## src/rtl/mem_arb_pkg.sv

```systemverilog
// Shared types and constants for the unified IM&RAM arbiter.
// Store opcodes are forwarded untouched; the memory applies the byte/half lanes.
package mem_arb_pkg;

  typedef enum logic [1:0] {
    IDLE   = 2'd0,
    ACCESS = 2'd1,
    RESP   = 2'd2
  } state_t;

  localparam logic [5:0] SB = 6'b101000;
  localparam logic [5:0] SH = 6'b101001;

  localparam int DEF_ADDR_W = 32;
  localparam int DEF_DATA_W = 32;
  localparam int DEF_DEPTH  = 10000;

endpackage

```

## src/rtl/mem_arb_pick.sv

```systemverilog
// Winner selection: data has priority until it has used up its run budget
// while fetch was waiting, then fetch gets one turn.
module mem_arb_pick #(
  parameter int MAX_DATA_RUN = 4,
  parameter int RUN_W        = $clog2(MAX_DATA_RUN + 1)
) (
  input  logic             if_req,
  input  logic             d_req,
  input  logic [RUN_W-1:0] data_run,
  output logic             grant_if,
  output logic             grant_d
);

  logic starve;

  assign starve   = if_req && (data_run == RUN_W'(MAX_DATA_RUN));
  assign grant_d  = d_req && !starve;
  assign grant_if = if_req && !grant_d;

endmodule

```

## src/rtl/mem_arbiter.sv

```systemverilog
// Fetch/data arbiter and 3-cycle sequencer (IDLE -> ACCESS -> RESP) in front
// of the single-port unified memory, with address-0 and range protection.
module mem_arbiter
  import mem_arb_pkg::*;
#(
  parameter int ADDR_W       = DEF_ADDR_W,
  parameter int DATA_W       = DEF_DATA_W,
  parameter int DEPTH        = DEF_DEPTH,
  parameter int MAX_DATA_RUN = 4
) (
  input  logic              clk,
  input  logic              rst_n,
  input  logic              if_req,
  input  logic [ADDR_W-1:0] if_addr,
  output logic              if_ack,
  output logic [DATA_W-1:0] if_rdata,
  input  logic              d_req,
  input  logic              d_we,
  input  logic [ADDR_W-1:0] d_addr,
  input  logic [DATA_W-1:0] d_wdata,
  input  logic [31:0]       d_order,
  output logic              d_ack,
  output logic [DATA_W-1:0] d_rdata,
  output logic              d_err,
  output logic              mem_rena,
  output logic              mem_wena,
  output logic [ADDR_W-1:0] mem_addr,
  output logic [DATA_W-1:0] mem_wdata,
  output logic [31:0]       mem_order,
  input  logic [DATA_W-1:0] mem_rdata
);

  localparam int RUN_W = $clog2(MAX_DATA_RUN + 1);

  state_t           state;
  logic [RUN_W-1:0] data_run;
  logic             lat_d;
  logic             lat_we;
  logic             lat_oor;

  logic              grant_if;
  logic              grant_d;
  logic [ADDR_W-1:0] win_addr;
  logic              win_we;
  logic              win_ok;

  mem_arb_pick #(
    .MAX_DATA_RUN (MAX_DATA_RUN),
    .RUN_W        (RUN_W)
  ) u_pick (
    .if_req   (if_req),
    .d_req    (d_req),
    .data_run (data_run),
    .grant_if (grant_if),
    .grant_d  (grant_d)
  );

  assign win_addr = grant_d ? d_addr : if_addr;
  assign win_we   = grant_d && d_we;
  assign win_ok   = win_addr < ADDR_W'(DEPTH);

  // NOTE: every register here, outputs included, is updated with <= so all
  // of them see the pre-edge values of each other within one clock.
  always_ff @(posedge clk) begin
    if (!rst_n) begin
      // NOTE: reset is sampled on the clock edge; it drops any in-flight
      // transaction without an ack.
      state     <= IDLE;
      data_run  <= '0;
      lat_d     <= 1'b0;
      lat_we    <= 1'b0;
      lat_oor   <= 1'b0;
      if_ack    <= 1'b0;
      if_rdata  <= '0;
      d_ack     <= 1'b0;
      d_rdata   <= '0;
      d_err     <= 1'b0;
      mem_rena  <= 1'b0;
      mem_wena  <= 1'b0;
      mem_addr  <= '0;
      mem_wdata <= '0;
      mem_order <= '0;
    end else begin
      case (state)
        IDLE: begin
          if (grant_if || grant_d) begin
            lat_d     <= grant_d;
            lat_we    <= win_we;
            lat_oor   <= !win_ok;
            mem_addr  <= win_addr;
            mem_wdata <= grant_d ? d_wdata : '0;
            mem_order <= grant_d ? d_order : '0;
            mem_rena  <= win_ok && !win_we;
            mem_wena  <= win_ok && win_we && (win_addr != '0);
            // Run only grows while fetch is actually being held off.
            if (grant_d && if_req)
              data_run <= (data_run == RUN_W'(MAX_DATA_RUN)) ? data_run
                                                             : data_run + RUN_W'(1);
            else
              data_run <= '0;
            state <= ACCESS;
          end
        end
        ACCESS: begin
          mem_rena <= 1'b0;
          mem_wena <= 1'b0;
          if (lat_d) begin
            d_ack <= 1'b1;
            d_err <= lat_oor;
            if (!lat_we)
              d_rdata <= lat_oor ? '0 : mem_rdata;
          end else begin
            if_ack   <= 1'b1;
            if_rdata <= lat_oor ? '0 : mem_rdata;
          end
          state <= RESP;
        end
        RESP: begin
          if_ack <= 1'b0;
          d_ack  <= 1'b0;
          d_err  <= 1'b0;
          state  <= IDLE;
        end
        default: state <= IDLE;
      endcase
    end
  end

endmodule
```

## config.mk

```make
export PLATFORM = asap7
export DESIGN_NAME = mem_arbiter
export DESIGN_NICKNAME = d
export VERILOG_FILES = /design/src/rtl/mem_arb_pkg.sv /design/src/rtl/mem_arb_pick.sv /design/src/rtl/mem_arbiter.sv
export SDC_FILE = /design/constraint.sdc
export NUM_CORES = 1
export LEC_CHECK = 0
export BUFFER_PORTS_ARGS = -buffer_cell BUFx2_ASAP7_75t_R
export CORE_UTILIZATION = 40
export CORNER = BC
export CTS_BUF_LIST = BUFx8_ASAP7_75t_R
export CTS_CLUSTER_SIZE = 16
export DETAILED_ROUTE_END_ITERATION = 8
export PLACE_DENSITY = 0.68
export SKIP_CTS_REPAIR_TIMING = 1
export SYNTH_ARGS = -nofsm -noshare
export SYNTH_HDL_FRONTEND = slang
export SYNTH_SLANG_ARGS = --single-unit
```

## constraint.sdc

```tcl
# times in ps, capacitances in fF
create_clock -name clk -period 220 [get_ports clk]
set_clock_uncertainty 5 [all_clocks]
set_input_delay 22 -clock clk [delete_from_list [all_inputs] [get_ports clk]]
set_output_delay 22 -clock clk [all_outputs]
set_load 2 [all_outputs]
```

# ---- Word level (Yosys, flattened, before mapping)
# Cells that the tools add are included.
dict set report word_totals {
  reg_bits 173
  latchBits 0
  ram_bits 0
  rom_bits 0
  input_bits 165
  out_inout_bits 165
  mem_count 0
}
dict set report classes {
  n_reduce_logical 24
  n_eq_ne 7
  mux 18
  add_sub_neg 1
  order_cmp 1
  n_div 0
  bitwise_logic 2
  shift 0
  n_mul 0
}
# op count
set ops {}
lappend ops {{32-bit two-way mux} 4}
lappend ops {{32-bit by 14-bit less-than comparator with 1-bit output (second input constant)} 1}
lappend ops {{32-bit nonzero test} 1}
lappend ops {{1-bit case mux with 2 select lines} 5}
lappend ops {{2-bit AND reduction} 5}
lappend ops {{1-bit logical AND} 8}
lappend ops {{2-bit inequality test (second input constant)} 4}
lappend ops {{3-bit two-way mux} 2}
lappend ops {{3-bit AND reduction} 2}
lappend ops {{1-bit two-way mux} 5}
lappend ops {{1-bit logical NOT} 4}
lappend ops {{2-bit case mux with 2 select lines} 1}
lappend ops {{2-bit nonzero test} 2}
lappend ops {{3-bit by 1-bit adder with 3-bit output (second input constant)} 1}
lappend ops {{3-bit == test (second input constant)} 1}
lappend ops {{2-bit by 1-bit == test with 1-bit output (second input constant)} 1}
lappend ops {{2-bit == test (second input constant)} 1}
lappend ops {{2-bit logical NOT} 1}
lappend ops {{2-bit two-way mux} 1}
lappend ops {{1-bit inverter} 2}
lappend ops {{1-bit logical OR} 1}

# ---- Depth between registers and ports, before layout
dict set report logic_depth {
  depth_word 10
  mapped_depth 8
  depth_no_buf 6
}

# ---- Modules after synthesis
# Synthesis repeated with hierarchy kept, for this count alone.
dict set report unflattened {
  cells_unflattened 922
  area_unflattened_um2 113.301
}
# mod cells_each area_per_inst_um2 seq_area_each_um2 n_inst
set modules_own_cells {}
lappend modules_own_cells {mem_arbiter 917 112.835 50.447 1}
lappend modules_own_cells {mem_arb_pick 5 0.467 0.000 1}

# ---- Worst setup path after synthesis
# No wires, ideal clock.
dict set report synth_timing {
  kind {reg-to-reg}
  start {register data_run[0]}
  end {register mem_rena}
  t_arrival_ps 181.3
  required_time_ps 199.7
  setup_time_ps 15.3
  setup_slack_ps 18.4
  path_stages_with_launch 8
  path_cell_list {DFFHQNx1 -> INVx1 -> OA31x2 -> BUFx6f -> OR4x1 -> NAND2x1 -> AND3x1 -> AO32x2}
}
dict set report synth_via {
  elab_chain_len 9
  word_cells_on_any_way 16
  classes_between {order compare: 1; eq/ne: 2; mux: 3; reduce/logical: 10}
}
# item line_no
set synth_lines {}
lappend synth_lines {{from (decl)} mem_arbiter.sv:36} ;# logic [RUN_W-1:0] data_run;
lappend synth_lines {{from (signal assigned)} mem_arbiter.sv:97} ;# data_run <= (data_run == RUN_W'(MAX_DATA_RUN)) ? data_run
lappend synth_lines {{3-bit == test *} mem_arb_pick.sv:16} ;# assign starve = if_req && (data_run == RUN_W'(MAX_DATA_RUN));
lappend synth_lines {{1-bit logical AND *} mem_arb_pick.sv:16}
lappend synth_lines {{1-bit logical NOT *} mem_arb_pick.sv:17} ;# assign grant_d = d_req && !starve;
lappend synth_lines {{1-bit logical AND *} mem_arb_pick.sv:17}
lappend synth_lines {{32-bit two-way mux, or another cell as far along} mem_arbiter.sv:58} ;# assign win_addr = grant_d ? d_addr : if_addr;
lappend synth_lines {{32-bit by 14-bit less-than comparator with 1-bit output, or another cell as far along} mem_arbiter.sv:60} ;# assign win_ok = win_addr < ADDR_W'(DEPTH);
lappend synth_lines {{1-bit logical AND or 1-bit logical OR (tied branches)} {mem_arbiter.sv:93, mem_arbiter.sv:86}}
lappend synth_lines {{1-bit two-way mux or 2-bit inequality test (tied branches)} --}
lappend synth_lines {{1-bit case mux with 2 select lines or 2-bit AND reduction (tied branches)} --}
lappend synth_lines {{to (signal assigned)} mem_arbiter.sv:93} ;# mem_rena <= win_ok && !win_we;
lappend synth_lines {{to (decl)} mem_arbiter.sv:25} ;# output logic mem_rena,
# Every way passes the cells marked *; elsewhere a longest branch is shown, timed or not. The select of a mux whose other input is x is not followed.
# A chain may end at the register's enable or synchronous reset.

# ---- Worst setup path after layout
dict set report layout_timing {
  start {register data_run[1]}
  end {register mem_wdata[17]}
}
dict set report layout_via {
  elab_chain_len 8
  word_cells_on_any_way 9
  classes_between {eq/ne: 1; mux: 1; reduce/logical: 7}
}
# item line_no
set layout_lines {}
lappend layout_lines {{3-bit == test *} mem_arb_pick.sv:16}
lappend layout_lines {{1-bit logical AND *} mem_arb_pick.sv:16}
lappend layout_lines {{1-bit logical NOT *} mem_arb_pick.sv:17}
lappend layout_lines {{1-bit logical AND *} mem_arb_pick.sv:17}
lappend layout_lines {{1-bit logical NOT} mem_arb_pick.sv:18} ;# assign grant_if = if_req && !grant_d;
lappend layout_lines {{1-bit logical AND} mem_arb_pick.sv:18}
lappend layout_lines {{1-bit logical OR} mem_arbiter.sv:86} ;# if (grant_if || grant_d) begin
lappend layout_lines {{2-bit AND reduction (no source line)} --}
lappend layout_lines {{to (signal assigned)} mem_arbiter.sv:91} ;# mem_wdata <= grant_d ? d_wdata : '0;
lappend layout_lines {{to (decl)} mem_arbiter.sv:28} ;# output logic [DATA_W-1:0] mem_wdata,
# Every way passes the cells marked *; elsewhere a longest branch is shown, timed or not.

==> results.py <==
metrics = {
    "run_status": {
        "status": "completed",
    },
    "timing": {
        "period_share_pct": 96.5,
        "rsz0062_at_grt": "no",
        "slew_viol_final": 0,
        "fin_crit_ps": 212,
        "hold_violations": 0,
        "setup_viol": 0,
        "max_freq_mhz": 4710,
        "tightest_slew_ps": 89.2,
        "slew_headroom_pct": 72.1,
        "setup_tns_ps": 0,
        "timing.hold.ws_ps": 4.29,
    },
    "clocking": {
        "clk_pin_slew_worst_paths_ps": 16,
        "cts_max_level": 4,
        "cts_root_buffer": "BUFx8",
        "cts_buffers": 17,
        "cts_tree": "built",
        "clk_latency_ps": 49,
        "cts_buffer_depth": 2,
        "cts_sinks": 173,
    },
    "detailed_routing": {
        "drt_pass1_iterations": 5,
        "postRouteAntennaNets": 0,
        "vias_per_cell": 6.41,
        "drc": 0,
        "wirelength_um": 2940,
        "vias": 9734,
        "drt_first_iter_violations": 326,
        "drt-wirelength-per-cell_um": 1.93,
    },
    "critical_path": {
        "critPathBufInv": 2,
        "reg2reg_depth": 7,
        "crit_type": "reg -> reg",
        "endpoint_kind": "register",
        "cp-start-kind": "register",
        "crit-reg2reg-launch": "data_run[1]",
        "cpMaxStageDelayCell": "DFFHQNx1",
        "cp_max_fo": 16,
        "crit_chain": "NAND2x2 > OA31x2 > BUFx6f > BUFx6f > AND3x1 > AO21x1 > AND2x2",
        "crit_family": "flip-flops",
        "slowest_delay_ps": 50,
        "regToRegSetupSlack_ps": 8,
        "r2r-end": "mem_wdata[17]",
        "critPathRequiredTime_ps": 256,
        "cp.depth": 7,
        "crit_arrival_ps": 248,
        "crit_top_cell": "BUFx6f",
    },
    "placed_design": {
        "hpwl_um": 2130,
        "gp_congestion": 0.566,
        "dp_cells": 1389,
        "portBuffers": 329,
    },
    "floorplanning": {
        "dieArea_um2": 364,
        "die_y_um": 19.1,
        "io_pins": 330,
        "die_x_um": 19.1,
        "start_util_pct": 40.3,
        "num_rows": 63,
        "design.core.area_um2": 290,
    },
    "synthesis": {
        "syn_avg_cell_area_um2": 0.119,
        "ys_top_cells_by_count": "INVx1 (174), DFFHQNx1 (173), AND2x2 (168), OA211x2 (97), AO21x1 (71)",
        "synth-seq-area-share_pct": 43.2,
        "ys_ff_latch": 173,
        "syn_nets": 1145,
        "ys_warn_count": 1,
        "synth_area_um2": 117,
        "synth_top_area_share_pct": 43.2,
        "synth.area.top_cells": "DFFHQNx1 (43%), AND2x2 (13%), OA211x2 (9.7%)",
        "syn_inst": 980,
        "synth.most_common_cell": "INVx1",
        "yosysTopAreaCell": "DFFHQNx1",
        "async_flop_share_pct": 0,
        "synth_ff_type": "DFFHQNx1",
        "synth.distinct_cells": 28,
    },
    "power": {
        "power_density_mw_per_mm2": 19100,
        "total_leakage_power_nw": 103,
        "vdd_ir_drop_max_mv": 6.36,
    },
    "run": {
        "maxCapViolations": 0,
    },
    "hold_path": {
        "hold-path-endpoint": "data_run[2]",
        "hold_start": "if_req",
        "hold_class": "in -> reg",
        "hold_path_depth": 3,
    },
    "grt": {
        "grt_max_degree": 70,
        "track_usage_pct": 9.33,
        "grt_overflow": 0,
        "first_global_vias": 8878,
        "grt_pass1_wl_um": 4400,
    },
    "finish": {
        "drive_gt1_share_pct": 54.8,
        "n_antenna_cell": 0,
        "area_delta_synth_final_pct": 32.2,
        "fin_cells": 1519,
        "fin_util_pct": 53.2,
        "layout.nets": 1545,
    },
}
cell usage in the layout, fill, tap and decap left out, drive strengths merged, types with 2 or more instances in the layout:
cell | netlist | layout
AND2 | 168 | 168
AND3 | 68 | 68
AND4 | 3 | 3
AND5 | 2 | 2
AO21 | 71 | 71
AO22 | 4 | 4
AOI21 | 2 | 2
BUF | 74 | 472
CKINVDC | 0 | 3
DFFHQN | 173 | 173
INV | 174 | 186
NAND2 | 70 | 70
OA21 | 4 | 4
OA211 | 97 | 97
OAI21 | 2 | 2
OR3 | 42 | 42
OR4 | 17 | 17
OR5 | 2 | 2
kinds of logic after synthesis:
family                    count (synthesis)  synth area share [%]
xor gates and xnor gates                  1                 0.137
AOI/OAI and AO/OA                       184                  16.9
and+or+nand+nor                         374                  28.5
DFF                                     173                  43.2
buffers and inverters                   248                  11.4
state kept, by name, indices dropped and copies added, names as in the netlist:
signal / flops
d_rdata: 32
if_rdata: 32
mem_addr: 32
mem_order: 32
mem_wdata: 32
data_run: 3
state: 2
d_ack: 1
d_err: 1
if_ack: 1
lat_d: 1
lat_oor: 1
lat_we: 1
mem_rena: 1
mem_wena: 1
where the power goes:
group          total, W  switching (W)  internal [W]
sequential      0.00134      0.0000390       0.00130
combinational  0.000709       0.000333      0.000377
clock          0.000891       0.000496      0.000395
total           0.00294       0.000867       0.00208
worst reg2reg max path, stage by stage (launching register included):
cell,delay [ps]
DFFHQNx1,50
NAND2x2,16
OA31x2,36
BUFx6f,23
BUFx6f,27
AND3x1,21
AO21x1,12
AND2x2,15
final cells by class:
class                      count  area [µm²]
fill                        1562         136
multi-input combinational    559        53.1
clock buffer                  17        2.97
sequential                   173        50.4
tap                          126        3.67
inverter                     174        7.61
timing repair buffer         455        34.6
clock inverter                15        2.01
per-stage QoR:
stage / area, µm² / power [W] / setup WS, ps
floorplan: 117 / 0.00185 / 18.4
global placement: 142 / 0.00205 / 12.6
global route: 154 / 0.00302 / 3.49
finish: 154 / 0.00294 / 7.64
detailed placement: 142 / 0.00205 / 9.59
CTS: 147 / 0.00292 / 12.2
worst max-delay path by stage:
stage,end,slack [ps],startpoint
2_1_floorplan,mem_rena,18,data_run[0]
3_3_place_gp,mem_order[27],13,data_run[1]
3_5_place_dp,mem_wdata[17],10,data_run[1]
4_1_cts,mem_wdata[17],12,data_run[1]
5_1_grt,mem_wdata[17],3,data_run[1]
6_report,mem_wdata[17],8,data_run[1]
metal layers:
metal  part of all wire [%]  track usage, %  wire length, µm
M2                       39            20.8             1140
M3                       43            16.2             1260
M4                       14            6.03              406
M5                      4.3            3.26              126
M6                        0               0                0
M7                        0               0                0
(Power assumes the default switching activity.)
